**config.mk**
```make
export PLATFORM = ihp-sg13g2
export DESIGN_NAME = csi2_pkt_parser
export DESIGN_NICKNAME = d
export VERILOG_FILES = /design/src/rtl/csi2_pkg.sv /design/src/rtl/csi2_hdr_ecc.sv /design/src/rtl/csi2_pkt_parser.sv
export SDC_FILE = /design/constraint.sdc
export NUM_CORES = 1
export LEC_CHECK = 0
export BUFFER_PORTS_ARGS = -buffer_cell sg13g2_buf_4
export CAP_MARGIN = 20
export CORE_ASPECT_RATIO = 1.75
export CORE_UTILIZATION = 35
export CTS_CLUSTER_DIAMETER = 120
export CTS_CLUSTER_SIZE = 7
export DETAILED_ROUTE_END_ITERATION = 8
export PLACE_DENSITY = 0.6
export SETUP_SLACK_MARGIN = 0.15
export SLEW_MARGIN = 20
export SYNTH_ARGS = -nofsm -noshare
export SYNTH_HDL_FRONTEND = slang
export SYNTH_HIERARCHICAL = 1
export SYNTH_SLANG_ARGS = --single-unit
```
**constraint.sdc**
```tcl
create_clock -name clk_i -period 3.5 [get_ports clk_i]
set_input_delay 1.05 -clock clk_i [delete_from_list [all_inputs] [get_ports clk_i]]
set_output_delay 1.05 -clock clk_i [all_outputs]
set_load 0.1 [all_outputs]
```
**src/rtl/csi2_pkg.sv**
```systemverilog
// Shared CSI-2 definitions: header ECC matrix, ECC helpers, header layout, parser states.
package csi2_pkg;

  localparam int HDR_BITS = 24;

  // Data types below this value are short packets (frame/line sync, generic short).
  localparam logic [5:0] SHORT_DT_LIMIT = 6'h10;

  // Hamming parity rows P5..P0 over the 24 header bits {WC[15:8], WC[7:0], DI}.
  // Packed so that ECC_MATRIX[r] is the bit mask feeding parity bit r.
  localparam logic [5:0][23:0] ECC_MATRIX = {
    24'hEFFC00,  // P5
    24'hDF03F0,  // P4
    24'hB8E38E,  // P3
    24'h749A6D,  // P2
    24'hF2555B,  // P1
    24'hF12CB7   // P0
  };

  // Header word as it arrives: byte 0 (DI) is first on the wire.
  typedef struct packed {
    logic [7:0]  ecc;
    logic [15:0] wc;
    logic [7:0]  di;
  } csi2_hdr_t;

  typedef enum logic [1:0] {
    ST_IDLE,
    ST_HDR,
    ST_PAYLOAD,
    ST_DONE
  } csi2_state_t;

  // ECC byte for a 24-bit header; the two top bits are always zero.
  function automatic logic [7:0] csi2_ecc(input logic [23:0] d);
    logic [7:0] p;
    p = '0;
    for (int r = 0; r < 6; r++) begin
      p[r] = ^(d & ECC_MATRIX[r]);
    end
    return p;
  endfunction

  // Syndrome produced by a single error in header bit idx.
  function automatic logic [5:0] csi2_ecc_column(input int idx);
    logic [5:0] col;
    col = '0;
    for (int r = 0; r < 6; r++) begin
      col[r] = ECC_MATRIX[r][idx];
    end
    return col;
  endfunction

  // Syndrome to bit index: result is {hit, index[4:0]}; hit=0 when the
  // syndrome matches no single header-bit column.
  function automatic logic [5:0] csi2_syn_lookup(input logic [5:0] syn);
    logic [5:0] res;
    res = '0;
    for (int i = 0; i < HDR_BITS; i++) begin
      if (csi2_ecc_column(i) == syn) begin
        res = {1'b1, 5'(i)};
      end
    end
    return res;
  endfunction

  // Byte enables for a word that carries min(rem, 4) payload bytes.
  function automatic logic [3:0] csi2_keep_mask(input logic [15:0] rem);
    logic [3:0] k;
    if (rem >= 16'd4) begin
      k = 4'hF;
    end else begin
      case (rem[1:0])
        2'd1:    k = 4'h1;
        2'd2:    k = 4'h3;
        2'd3:    k = 4'h7;
        default: k = 4'h0;
      endcase
    end
    return k;
  endfunction

endpackage

```
**src/rtl/csi2_hdr_ecc.sv**
```systemverilog
// Header ECC stage: computes the syndrome of the captured header word,
// corrects a single flipped header bit and registers the result (1-cycle latency).
module csi2_hdr_ecc
  import csi2_pkg::*;
(
  input  logic        clk_i,
  input  logic        srst_i,
  input  logic        i_stb,
  input  logic [31:0] i_word,
  output logic        o_valid,
  output logic [7:0]  o_di,
  output logic [15:0] o_wc,
  output logic        o_ok,
  output logic        o_corrected,
  output logic        o_err
);

  csi2_hdr_t   w_hdr_in;
  logic [23:0] w_bits;
  logic [5:0]  w_parity;
  logic [5:0]  w_syn;
  logic [5:0]  w_lookup;
  logic [23:0] w_flip;
  logic [23:0] w_fixed;
  logic        w_unused_rsvd;

  logic        r_valid;
  logic [7:0]  r_di;
  logic [15:0] r_wc;
  logic        r_ok;
  logic        r_corr;
  logic        r_err;

  assign w_hdr_in = csi2_hdr_t'(i_word);
  assign w_bits   = {w_hdr_in.wc, w_hdr_in.di};

  genvar gi;

  generate
    for (gi = 0; gi < 6; gi++) begin : g_parity
      assign w_parity[gi] = ^(w_bits & ECC_MATRIX[gi]);
    end
  endgenerate

  // Reserved ECC bits 7:6 take no part in the syndrome.
  assign w_syn         = w_parity ^ w_hdr_in.ecc[5:0];
  assign w_unused_rsvd = ^w_hdr_in.ecc[7:6];
  assign w_lookup      = csi2_syn_lookup(w_syn);

  generate
    for (gi = 0; gi < HDR_BITS; gi++) begin : g_flip
      assign w_flip[gi] = w_lookup[5] && (w_lookup[4:0] == 5'(gi));
    end
  endgenerate

  assign w_fixed = w_bits ^ w_flip;

  // Capture the corrected header and its classification when strobed.
  always_ff @(posedge clk_i) begin
    if (srst_i) begin
      r_valid <= 1'b0;
      r_di    <= '0;
      r_wc    <= '0;
      r_ok    <= 1'b0;
      r_corr  <= 1'b0;
      r_err   <= 1'b0;
    end else begin
      r_valid <= i_stb;
      if (i_stb) begin
        r_di   <= w_fixed[7:0];
        r_wc   <= w_fixed[23:8];
        r_ok   <= (w_syn == 6'd0);
        r_corr <= w_lookup[5];
        r_err  <= (w_syn != 6'd0) && !w_lookup[5];
      end
    end
  end

  assign o_valid     = r_valid;
  assign o_di        = r_di;
  assign o_wc        = r_wc;
  assign o_ok        = r_valid & r_ok;
  assign o_corrected = r_valid & r_corr;
  assign o_err       = r_valid & r_err;

endmodule

```
**src/rtl/csi2_pkt_parser.sv**
```systemverilog
// CSI-2 packet parser on the byte clock: header capture/ECC, payload
// forwarding with byte enables, CRC stripping, gap timeout and end-of-packet pulse.
module csi2_pkt_parser
  import csi2_pkg::*;
#(
  parameter int GAP_TIMEOUT = 64
)
(
  input  logic        clk_i,
  input  logic        srst_i,
  input  logic [31:0] data_i,
  input  logic        valid_i,
  output logic [31:0] data_o,
  output logic [3:0]  keep_o,
  output logic        valid_o,
  output logic        sop_o,
  output logic        eop_o,
  output logic        hdr_valid_o,
  output logic [1:0]  vc_o,
  output logic [5:0]  dt_o,
  output logic [15:0] wc_o,
  output logic        short_pkt_o,
  output logic        ecc_corrected_o,
  output logic        ecc_err_o,
  output logic        trunc_err_o,
  output logic        pkt_done_o
);

  localparam int               GAP_W    = $clog2(GAP_TIMEOUT + 1);
  localparam logic [GAP_W-1:0] GAP_LAST = GAP_W'(GAP_TIMEOUT - 1);

  csi2_state_t      r_state;
  csi2_state_t      w_state_next;
  logic [15:0]      r_pay_rem;
  logic [15:0]      w_pay_next;
  logic [15:0]      w_pay_cur;
  logic [16:0]      r_tot_rem;
  logic [16:0]      w_tot_next;
  logic [16:0]      w_tot_cur;
  logic             r_first;
  logic             w_first_next;
  logic             w_first_cur;
  logic [GAP_W-1:0] r_gap;
  logic [GAP_W-1:0] w_gap_next;
  logic             w_take;

  logic [31:0]      r_data;
  logic [31:0]      w_data_next;
  logic [3:0]       r_keep;
  logic [3:0]       w_keep_next;
  logic             r_valid;
  logic             w_valid_next;
  logic             r_sop;
  logic             w_sop_next;
  logic             r_eop;
  logic             w_eop_next;
  logic             r_trunc;
  logic             w_trunc_next;
  logic             r_done;
  logic             w_done_next;

  logic             w_hdr_stb;
  logic             w_hdr_valid;
  logic [7:0]       w_hdr_di;
  logic [15:0]      w_hdr_wc;
  logic             w_hdr_ok;
  logic             w_hdr_corr;
  logic             w_hdr_err;
  logic             w_hdr_good;
  logic             w_short;

  // The first valid word seen in IDLE is the packet header.
  assign w_hdr_stb = (r_state == ST_IDLE) && valid_i;

  csi2_hdr_ecc u_hdr_ecc (
    .clk_i       (clk_i),
    .srst_i      (srst_i),
    .i_stb       (w_hdr_stb),
    .i_word      (data_i),
    .o_valid     (w_hdr_valid),
    .o_di        (w_hdr_di),
    .o_wc        (w_hdr_wc),
    .o_ok        (w_hdr_ok),
    .o_corrected (w_hdr_corr),
    .o_err       (w_hdr_err)
  );

  assign w_hdr_good = w_hdr_ok || w_hdr_corr;
  assign w_short    = (w_hdr_di[5:0] < SHORT_DT_LIMIT);

  // Next-state, counter and output-register logic.
  always_comb begin
    w_state_next = r_state;
    w_pay_cur    = r_pay_rem;
    w_tot_cur    = r_tot_rem;
    w_first_cur  = r_first;
    w_pay_next   = r_pay_rem;
    w_tot_next   = r_tot_rem;
    w_first_next = r_first;
    w_gap_next   = r_gap;
    w_take       = 1'b0;
    w_data_next  = r_data;
    w_keep_next  = 4'h0;
    w_valid_next = 1'b0;
    w_sop_next   = 1'b0;
    w_eop_next   = 1'b0;
    w_trunc_next = 1'b0;
    w_done_next  = 1'b0;

    case (r_state)
      ST_IDLE: begin
        if (valid_i) begin
          w_state_next = ST_HDR;
        end
      end

      ST_HDR: begin
        // Header fields are out of the ECC stage this cycle; a payload word
        // arriving in the same cycle is consumed against the fresh counters.
        if (!w_hdr_good || w_short) begin
          w_state_next = ST_DONE;
          w_done_next  = 1'b1;
        end else begin
          w_pay_cur    = w_hdr_wc;
          w_tot_cur    = {1'b0, w_hdr_wc} + 17'd2;
          w_first_cur  = 1'b1;
          w_pay_next   = w_pay_cur;
          w_tot_next   = w_tot_cur;
          w_first_next = 1'b1;
          w_gap_next   = '0;
          w_state_next = ST_PAYLOAD;
          w_take       = valid_i;
        end
      end

      ST_PAYLOAD: begin
        if (valid_i) begin
          w_take     = 1'b1;
          w_gap_next = '0;
        end else if (r_gap == GAP_LAST) begin
          w_gap_next   = '0;
          w_trunc_next = 1'b1;
          w_done_next  = 1'b1;
          w_state_next = ST_DONE;
        end else begin
          w_gap_next = r_gap + 1'b1;
        end
      end

      ST_DONE: begin
        // Swallow trailer words until the stream goes quiet for one cycle.
        if (!valid_i) begin
          w_state_next = ST_IDLE;
        end
      end

      default: begin
        w_state_next = ST_IDLE;
      end
    endcase

    if (w_take) begin
      if (w_pay_cur != 16'd0) begin
        w_valid_next = 1'b1;
        w_data_next  = data_i;
        w_keep_next  = csi2_keep_mask(w_pay_cur);
        w_sop_next   = w_first_cur;
        w_eop_next   = (w_pay_cur <= 16'd4);
      end
      w_first_next = 1'b0;
      w_pay_next   = (w_pay_cur > 16'd4) ? (w_pay_cur - 16'd4) : 16'd0;
      w_tot_next   = (w_tot_cur > 17'd4) ? (w_tot_cur - 17'd4) : 17'd0;
      if (w_tot_cur <= 17'd4) begin
        w_state_next = ST_DONE;
        w_done_next  = 1'b1;
      end
    end
  end

  // State, counters and registered outputs; reset wins over every transition.
  always_ff @(posedge clk_i) begin
    if (srst_i) begin
      r_state   <= ST_IDLE;
      r_pay_rem <= '0;
      r_tot_rem <= '0;
      r_first   <= 1'b0;
      r_gap     <= '0;
      r_data    <= '0;
      r_keep    <= '0;
      r_valid   <= 1'b0;
      r_sop     <= 1'b0;
      r_eop     <= 1'b0;
      r_trunc   <= 1'b0;
      r_done    <= 1'b0;
    end else begin
      r_state   <= w_state_next;
      r_pay_rem <= w_pay_next;
      r_tot_rem <= w_tot_next;
      r_first   <= w_first_next;
      r_gap     <= w_gap_next;
      r_data    <= w_data_next;
      r_keep    <= w_keep_next;
      r_valid   <= w_valid_next;
      r_sop     <= w_sop_next;
      r_eop     <= w_eop_next;
      r_trunc   <= w_trunc_next;
      r_done    <= w_done_next;
    end
  end

  assign data_o          = r_data;
  assign keep_o          = r_keep;
  assign valid_o         = r_valid;
  assign sop_o           = r_sop;
  assign eop_o           = r_eop;
  assign trunc_err_o     = r_trunc;
  assign pkt_done_o      = r_done;

  assign hdr_valid_o     = w_hdr_valid && w_hdr_good;
  assign vc_o            = w_hdr_di[7:6];
  assign dt_o            = w_hdr_di[5:0];
  assign wc_o            = w_hdr_wc;
  assign short_pkt_o     = hdr_valid_o && w_short;
  assign ecc_corrected_o = w_hdr_corr;
  assign ecc_err_o       = w_hdr_err;

endmodule

```
==> metrics.cfg, run 1 <==
[power]
p_switching_mw = 1.24
p_int_mw = 3.01
power.share.switching_pct = 29.1
seqPwrFrac_pct = 45.5
vdd_ir_drop_max_mv = 3.54
p_leak_nw = 1400
totalPowerFinal_mw = 4.24
powerDensity_nw_per_um2 = 264
p_comb_share_pct = 29.6
p_clk_share_pct = 24.8

[cells_and_area]
final_util_pct = 43.1
area_delta_synth_final_pct = 20.5
drive_gt1_share_pct = 12.7
num_antenna_cells = 0
final_cell_mix = 112 x dfrbpq_1, 112 x tiehi, 111 x nand2_1
nets = 1135
stdcell_count = 1098

[clock_network]
clock-root-buffer = buf_8
cts.sinks = 112
cts.clk_slew.worst_paths_ps = 30
cts_resized = 0
ctsHoldBuffers = 0
cts_tree = built
cts_buffers = 17
clockBufferDepth = 2
clock_latency_ps = 300
post-cts-setup-buffers = 0
cts_max_level = 4

[run_status]
violations = fanout limit
status = finished, violations left

[sta]
period_share_pct = 79.4
maxSlewHeadroom_pct = 76.8
worst_slack_ps = 720
max_freq_mhz = 360
setup_viol = 0
fin_crit_ps = 2780
max_slew.worst_pin.slew_ps = 581
drv_slew = 0
clock-skew-final_ps = 4.24
final.setup.tns_ps = 0
drv_fanout = 1
rsz0062_at_grt = no
hold_viol = 0

[place]
io_buffer_count = 103
gp_congestion = 0.562
dp_cells = 1081
place_hpwl_mm = 25.1
preCtsSetupSlack_ps = 413

[drt]
drc_errors = 0
viasPerCell = 5.92
drtIter0Drc = 422
wl_mm = 30.3
vias = 6505
firstDrtPassIters = 4
routedWlPerCell_um = 27.6
antenna_left = 0

[worst_setup_path]
critPathKind = in -> reg
worstPathMaxFanout = 6
worst_setup_path_end_kind = flop
worstPathRequired_ps = 3680
startpoint_type = input port
arrival_ps = 2960

[floorplanning]
nWellTaps = 0
start_util_pct = 35.8
die_area_um2 = 53500
fp.dieW_um = 182
row_count = 67
core_um2 = 37200
ios = 104
die_h_um = 293

[hold_path]
hp-class = reg -> reg

[global_routing]
grt_first_pass_wirelength_mm = 45.6
first_global_vias = 6209
grt_usage_pct = 7.70
grt_max_degree = 17
grt_overflow = 0
antenna_found_initial = 0

[yosys]
ys_seq_area_share_pct = 41.2
avgSynthCellArea_um2 = 15.4
yosys_warnings = 4
ys_ff_latch = 112
syn_inst = 865
syn_area_um2 = 13300
ys.flop_type = dfrbpq_1
synth_cell_types = 39

[flow_run]
cap_violations = 0

[cell families after synthesis]
family / after synthesis / share of synthesized area [%]
compound gates: 153 / 11.0
xor+xnor: 123 / 13.4
buf+inv: 66 / 5.99
flops: 112 / 41.2
mux: 27 / 3.75
other cells: 2 / 0.109
simple gates: 382 / 24.6
[path summary, 6_finish.rpt]
kind / slack, ps / cells past startpoint / to / from
setup reg to reg: 1070 / 11 / r_tot_rem[13]$_SDFF_PP0_ / u_hdr_ecc/o_valid$_SDFF_PP0_
hold reg to reg: 280 / 2 / r_gap[6]$_SDFFE_PP0P_ / r_gap[6]$_SDFFE_PP0P_
hold / removal: 280 / 2 / r_gap[6]$_SDFFE_PP0P_ / r_gap[6]$_SDFFE_PP0P_
setup / recovery: 720 / 11 / u_hdr_ecc/r_err$_SDFFE_PP0P_ / data_i[22]
[state kept, by name, summed over array words and instances (netlist names), 2 cells and up]
register	flops
u_hdr_ecc/o_di	8
r_gap	7
r_tot_rem	17
data_o	32
r_pay_rem	16
r_state	2
u_hdr_ecc/o_wc	16
keep_o	4
[power groups by stage]
stage | Sequential [mW] | Clock, mW | Combinational (mW)
final | 1.93 | 1.05 | 1.26
after global routing | 1.94 | 1.13 | 1.36
after CTS | 1.93 | 1.08 | 1.25
after detailed placement | 1.95 | 0 | 1.25
after global placement | 1.95 | 0 | 1.24
after floorplan | 2.12 | 0 | 0.799
[cells in the mapped netlist (2+ instances only)]
library cell | count | area [um2]
dfrbpq_1 | 112 | 5490
nand2_1 | 111 | 806
a21oi_1 | 95 | 862
nor2_1 | 88 | 639
xnor2_1 | 70 | 1020
xor2_1 | 53 | 769
nand3_1 | 47 | 426
o21ai_1 | 42 | 381
and2_1 | 32 | 290
mux2_1 | 22 | 399
nor3_1 | 18 | 163
buf_1 | 17 | 123
nor2b_1 | 17 | 154
buf_8 | 14 | 330
buf_2 | 12 | 109
nor4_1 | 12 | 131
nand4_1 | 11 | 120
or2_1 | 11 | 99.8
inv_1 | 10 | 54.4
a21o_1 | 9 | 114
buf_4 | 8 | 116
a221oi_1 | 6 | 87.1
mux2_2 | 5 | 99.8
nand2b_1 | 5 | 45.4
nand3b_1 | 5 | 63.5
and3_1 | 4 | 50.8
dlygate4sd2_1 | 4 | 58.1
or3_1 | 4 | 50.8
and4_1 | 3 | 43.5
nor2_2 | 3 | 32.7
nor3_2 | 3 | 49.0
or4_1 | 3 | 43.5
nand2_2 | 2 | 21.8
tiehi | 2 | 14.5
[worst max-delay path: stages]
cell and delay [ps]:
buf_4 90, xnor2_1 130, xnor2_1 210, xor2_1 170, xnor2_1 260, xnor2_1 280
xnor2_1 150, mux2_1 190, and3_1 90, nor4_1 200, a21o_1 150
[per-layer routing]
| layer | track usage [%] | routed length [um] | up-vias |
|---|---|---|---|
| Metal5 | 0 | 0 | - |
| Metal4 | 0.403 | 1420 | 0 |
| Metal3 | 9.47 | 10800 | 204 |
| Metal2 | 22.5 | 18000 | 2955 |
| Metal1 | - | - | 3346 |
[stage by stage]
step           area, um2  hold slack, ps
6_report           16100             285
5_1_grt            16100             308
4_1_cts            16100             282
2_1_floorplan      14100             254
3_5_place_dp       15300             274
3_3_place_gp       15300             263
[layout make-up]
cell class              instances  area [um2]
clock buffers                  17         749
fillers                      2328       21100
inverters                      11        61.7
multi-input cells             685        7020
flip-flops and latches        112        5490
tie cells                     112         813
repair buffers                161        1920
(Power assumes the default switching activity.)
==> inputs of run 2 (changes only) <==
--- a/config.mk
+++ b/config.mk
@@ -12,7 +12,7 @@
 export CTS_CLUSTER_DIAMETER = 120
 export CTS_CLUSTER_SIZE = 7
 export DETAILED_ROUTE_END_ITERATION = 8
-export PLACE_DENSITY = 0.6
+export PLACE_DENSITY = 0.62
 export SETUP_SLACK_MARGIN = 0.15
 export SLEW_MARGIN = 20
 export SYNTH_ARGS = -nofsm -noshare
==> constraint.sdc (replaced) <==
create_clock -name clk_i -period 2.5 [get_ports clk_i]
set_input_delay 0.75 -clock clk_i [delete_from_list [all_inputs] [get_ports clk_i]]
set_output_delay 0.75 -clock clk_i [all_outputs]
set_load 0.1 [all_outputs]
==> run 2 against run 1 <==
  * The flow still finishes with violations (fanout limit)
  * Utilization rose by 1.2 points
  * Hold slack barely moved
  * Via count rose by 2.4%
  * Setup slack got worse by 470 ps
  * Final cell count rose by 4.5%
  * Combinational power rose by 53%
  * Die area did not move
  * Sequential cell count did not move
  * Non-clock buffer count rose by 49
  * Sequential power rose by 40%
  * Register-to-register slack got worse by 600 ps
  * Highest routed layer unchanged
==> metrics.cfg, run 2 (synthesized netlist as in run 1, its figures left out) <==
[cells_and_area]
drive_gt1_share_pct = 13.3
num_antenna_cells = 0
area_delta_synth_final_pct = 23.9
largest_reg_flops = 32
fillers = 2304
nets = 1184
final_cell_mix = 112 x dfrbpq_1, 112 x tiehi, 111 x nand2_1
multi_input_comb_area_um2 = 7040
stdcell_count = 1147
final_design_area_no_fill_um2 = 16500
seq_area_um2 = 5490

[place]
place_hpwl_mm = 25.9
dpl_cell_area_um2 = 15800
dp_cells = 1130
io_buffer_count = 103
gp_congestion = 0.568

[clock_network]
cts_resized = 0
cts.sinks = 112
clock_latency_ps = 310
clock-root-buffer = buf_8
cts_max_level = 4
ctsHoldBuffers = 0
cts_buffers = 17
cts_tree = built
cts.clk_slew.worst_paths_ps = 30
post-cts-setup-buffers = 0
clockBufferDepth = 2

[worst_setup_path]
worstPathRequired_ps = 2680
worst_setup_path_end_kind = flop
startpoint_type = input port
r2r_slack_ps = 470
arrival_ps = 2430
worstPathMaxFanout = 4
critPathKind = in -> reg

[power]
p_leak_nw = 1370
p_clk_share_pct = 24.2
p_switching_mw = 1.78
seqPwrFrac_pct = 44.2
vdd_ir_drop_max_mv = 5.54
power.share.switching_pct = 29.1
p_comb_share_pct = 31.6
totalPowerFinal_mw = 6.11
powerDensity_nw_per_um2 = 370
p_int_mw = 4.33

[flow_run]
cap_violations = 0

[global_routing]
grt_first_pass_wirelength_mm = 46.2
grt_overflow = 0
grt_max_degree = 17
grt_usage_pct = 7.81
antenna_found_initial = 0
first_global_vias = 6396

[sta]
hold_ws_ps = 285
setup_viol = 0
max_freq_mhz = 444
period_share_pct = 90.1
hold_viol = 0
drv_slew = 0
clock-skew-final_ps = 10.3
fin_crit_ps = 2250
maxSlewHeadroom_pct = 79.0
rsz0062_at_grt = no
max_slew.worst_pin.slew_ps = 527
drv_fanout = 1
final.setup.tns_ps = 0

[run_status]
status = finished, violations left
violations = fanout limit

[floorplanning]
core_um2 = 37200
nWellTaps = 0
die_area_um2 = 53500
fp.dieW_um = 182
ios = 104
die_h_um = 293
row_count = 67
start_util_pct = 35.8

[drt]
wl_mm = 31.0
antenna_left = 0
drc_errors = 0
viasPerCell = 5.81
routedWlPerCell_um = 27.0
vias = 6659
firstDrtPassIters = 5
drtIter0Drc = 382

[hold_path]
hp-class = reg -> reg

run 2: metrics by stage:
step	setup slack [ps]	utilization, %
5_1_grt	151	44.4
2_1_floorplan	49.0	-
3_3_place_gp	1.21	42.3
6_report	247	44.4
4_1_cts	302	44.4
3_5_place_dp	-27.7	42.3
run 2: per-layer routing:
metal	wire, um	GRT usage (%)
Metal2	18200	22.8
Metal3	10900	9.51
Metal4	1780	0.513
Metal5	0	0
run 2: worst max-delay path, stage by stage:
cell	delay (ps)
buf_4	70
xnor2_1	140
xnor2_1	150
xor2_1	150
xnor2_1	210
buf_1	150
xor2_1	150
a21oi_1	60
o21ai_1	90
nand4_1	180
nor4_2	190
a21o_1	130
run 2: path summary, 6_finish.rpt:
path | depth (start not counted) | from | endpoint
setup / recovery | 12 | data_i[23] | u_hdr_ecc/r_err$_SDFFE_PP0P_
hold / removal | 2 | r_gap[6]$_SDFFE_PP0P_ | r_gap[6]$_SDFFE_PP0P_
setup reg to reg | 10 | u_hdr_ecc/o_valid$_SDFF_PP0_ | data_o[15]$_SDFFE_PP0P_
hold reg to reg | 2 | r_gap[6]$_SDFFE_PP0P_ | r_gap[6]$_SDFFE_PP0P_
run 2: power by group through the flow:
| stage | logic [mW] | clock network [mW] | registers [mW] |
|---|---|---|---|
| 2_1_floorplan | 1.13 | 0 | 2.96 |
| 3_3_place_gp | 1.91 | 0 | 2.73 |
| 3_5_place_dp | 1.92 | 0 | 2.73 |
| 4_1_cts | 1.93 | 1.51 | 2.71 |
| 5_1_grt | 2.08 | 1.57 | 2.72 |
| 6_report | 1.93 | 1.48 | 2.70 |
run 2: cell type report:
| class | count | share of cell area, % |
|---|---|---|
| clock buffer | 17 | 4.54 |
| inverter | 11 | 0.374 |
| multi-input combinational | 685 | 42.6 |
| sequential | 112 | 33.3 |
| tie | 112 | 4.93 |
| timing repair buffer | 210 | 14.3 |
==> inputs of run 3 (changes only) <==
==> constraint.sdc (replaced) <==
create_clock -name clk_i -period 2.5 [get_ports clk_i]
set_input_delay 0.75 -clock clk_i [delete_from_list [all_inputs] [get_ports clk_i]]
set_output_delay 0.75 -clock clk_i [all_outputs]
set_load 0.02 [all_outputs]
==> run 3 against run 2 <==
  * The run still ends with fanout limit unresolved
  * Via count is 1.1% higher
  * Non-clock buffer count up 5
  * Clock power hardly changed
  * Cell area up 0.35%
  * Sequential share of layout area shrank 0.12 points
  * Setup slack improved by 33 ps
  * Routed wire length down 0.76%
  * Critical path depth rose by 2
  * Largest cell class unchanged
  * Largest power group unchanged
==> metrics.cfg, run 3 (synthesized netlist as in run 1, its figures left out) <==
[sta]
setup_viol = 0
max_freq_mhz = 451
worst_slack_ps = 280
clock-skew-final_ps = 7.29
fin_crit_ps = 2220
drv_slew = 0
maxSlewHeadroom_pct = 80.0
hold_viol = 0
period_share_pct = 88.8
final.setup.tns_ps = 0
drv_fanout = 1
max_slew.worst_pin.slew_ps = 501
rsz0062_at_grt = no

[power]
vdd_ir_drop_max_mv = 5.68
powerDensity_nw_per_um2 = 356
p_leak_nw = 1370
totalPowerFinal_mw = 5.89

[drt]
wl_metal2_mm = 17.8
antenna_left = 0
dr_wl_metal3_mm = 11.0
vias = 6731
firstDrtPassIters = 5
wl_metal4_mm = 1.90
routedWlPerCell_um = 26.7
viasPerCell = 5.84
drtIter0Drc = 423
wl_mm = 30.7
drc_errors = 0

[global_routing]
grt_overflow = 0
first_global_vias = 6526
grt_max_degree = 17
antenna_found_initial = 0
grt_first_pass_wirelength_mm = 46.8
grt_usage_pct = 7.86

[worst_setup_path]
r2r_slack_ps = 380
critPathKind = in -> reg
cp.depth = 14
cp.buffers_inverters = 4
arrival_ps = 2400
worst_setup_path_end_kind = flop
ff2ff_path_depth = 11
max_stage_delay_ps = 200
worstPathRequired_ps = 2680
cp_common_cell = xnor2_1
cpMaxStageDelayCell = nor4_2
r2r_end = data_o[11]$_SDFFE_PP0P_
startpoint_type = input port
cp-startpoint = data_i[15]
crit_chain = buf_4, xnor2_1, buf_1, xnor2_1, xnor2_1, xnor2_1, buf_2, buf_1, nor3_1, nand2b_1, o21ai_1, nand4_1, nor4_2, a21o_1
cpLargestDelayFamily = simple AND/OR/NAND/NOR gates
worstPathMaxFanout = 4
r2r-start = u_hdr_ecc/o_valid$_SDFF_PP0_
cp-endpoint = u_hdr_ecc/r_err$_SDFFE_PP0P_

[cells_and_area]
final_util_pct = 44.5
area_delta_synth_final_pct = 24.3
drive_gt1_share_pct = 13.5
final_design_area_no_fill_um2 = 16600
nets = 1189
num_antenna_cells = 0
final_cell_mix = 112 x dfrbpq_1, 112 x tiehi, 111 x nand2_1
largest_reg_flops = 32
fillers = 2314

[floorplanning]
fp.dieW_um = 182
row_count = 67
die_area_um2 = 53500
start_util_pct = 35.8
nWellTaps = 0
core_um2 = 37200
ios = 104
die_h_um = 293

[hold_path]
hp-class = reg -> reg

[clock_network]
cts.sinks = 112
cts_resized = 0
cts.clk_slew.worst_paths_ps = 30
clockBufferDepth = 2
cts_tree = built
clock_latency_ps = 300
cts_buffers = 17
ctsHoldBuffers = 0
cts_max_level = 4
clock-root-buffer = buf_8

[run_status]
violations = fanout limit
status = finished, violations left

[flow_run]
cap_violations = 0

[place]
dpl_cell_area_um2 = 15800
gp_congestion = 0.559
io_buffer_count = 103
place_hpwl_mm = 25.6
preCtsSetupSlack_ps = -38.8

[run 3: worst min path at each step]
stage                     slack [ps]  cells past startpoint                     to                   from
final                            290                      2  r_gap[6]$_SDFFE_PP0P_  r_gap[6]$_SDFFE_PP0P_
after global routing             310                      2  r_gap[6]$_SDFFE_PP0P_  r_gap[6]$_SDFFE_PP0P_
after CTS                        290                      2  r_gap[6]$_SDFFE_PP0P_  r_gap[6]$_SDFFE_PP0P_
after detailed placement         280                      2  r_gap[6]$_SDFFE_PP0P_  r_gap[6]$_SDFFE_PP0P_
after global placement           270                      2  r_gap[6]$_SDFFE_PP0P_  r_gap[6]$_SDFFE_PP0P_
after floorplan                  250                      2  r_gap[6]$_SDFFE_PP0P_  r_gap[6]$_SDFFE_PP0P_
[run 3: layer usage]
metal | vias to the layer above | global-route usage, % | part of all wire, %
Metal5 | - | 0 | 0
Metal4 | 0 | 0.756 | 6.2
Metal3 | 249 | 9.67 | 36
Metal2 | 3022 | 22.6 | 58
Metal1 | 3460 | - | -
[run 3: tightest hold or removal path: stages, from the launching register on]
cell	delay, ps
dfrbpq_1	180
nand3_1	40
a21oi_1	30
[run 3: report_power, final]
part           internal [mW]  switching (mW)
clock                  0.959           0.528
combinational          0.765           0.939
sequential              2.61          0.0873
total                   4.34            1.55
[run 3: final cells by class]
cell class | instances | area, um2 | area share (%)
Clock buffer | 17 | 749 | 4.53
Timing Repair Buffer | 215 | 2410 | 14.6
Sequential cell | 112 | 5490 | 33.1
Tie cell | 112 | 813 | 4.91
Inverter | 11 | 61.7 | 0.373
Multi-Input combinational cell | 685 | 7030 | 42.5
[run 3: per-stage QoR]
| stage | cells | hold WS, ps |
|---|---|---|
| 2_1_floorplan | 975 | 254 |
| 3_3_place_gp | 1132 | 267 |
| 3_5_place_dp | 1132 | 280 |
| 4_1_cts | 1149 | 289 |
| 5_1_grt | 1152 | 306 |
| 6_report | 1152 | 289 |
[run 3: what timing repair did]
item	in CTS	in global routing
endpoints found under the setup margin	0	12
hold endpoints to repair	0	0
setup buffers	0	3
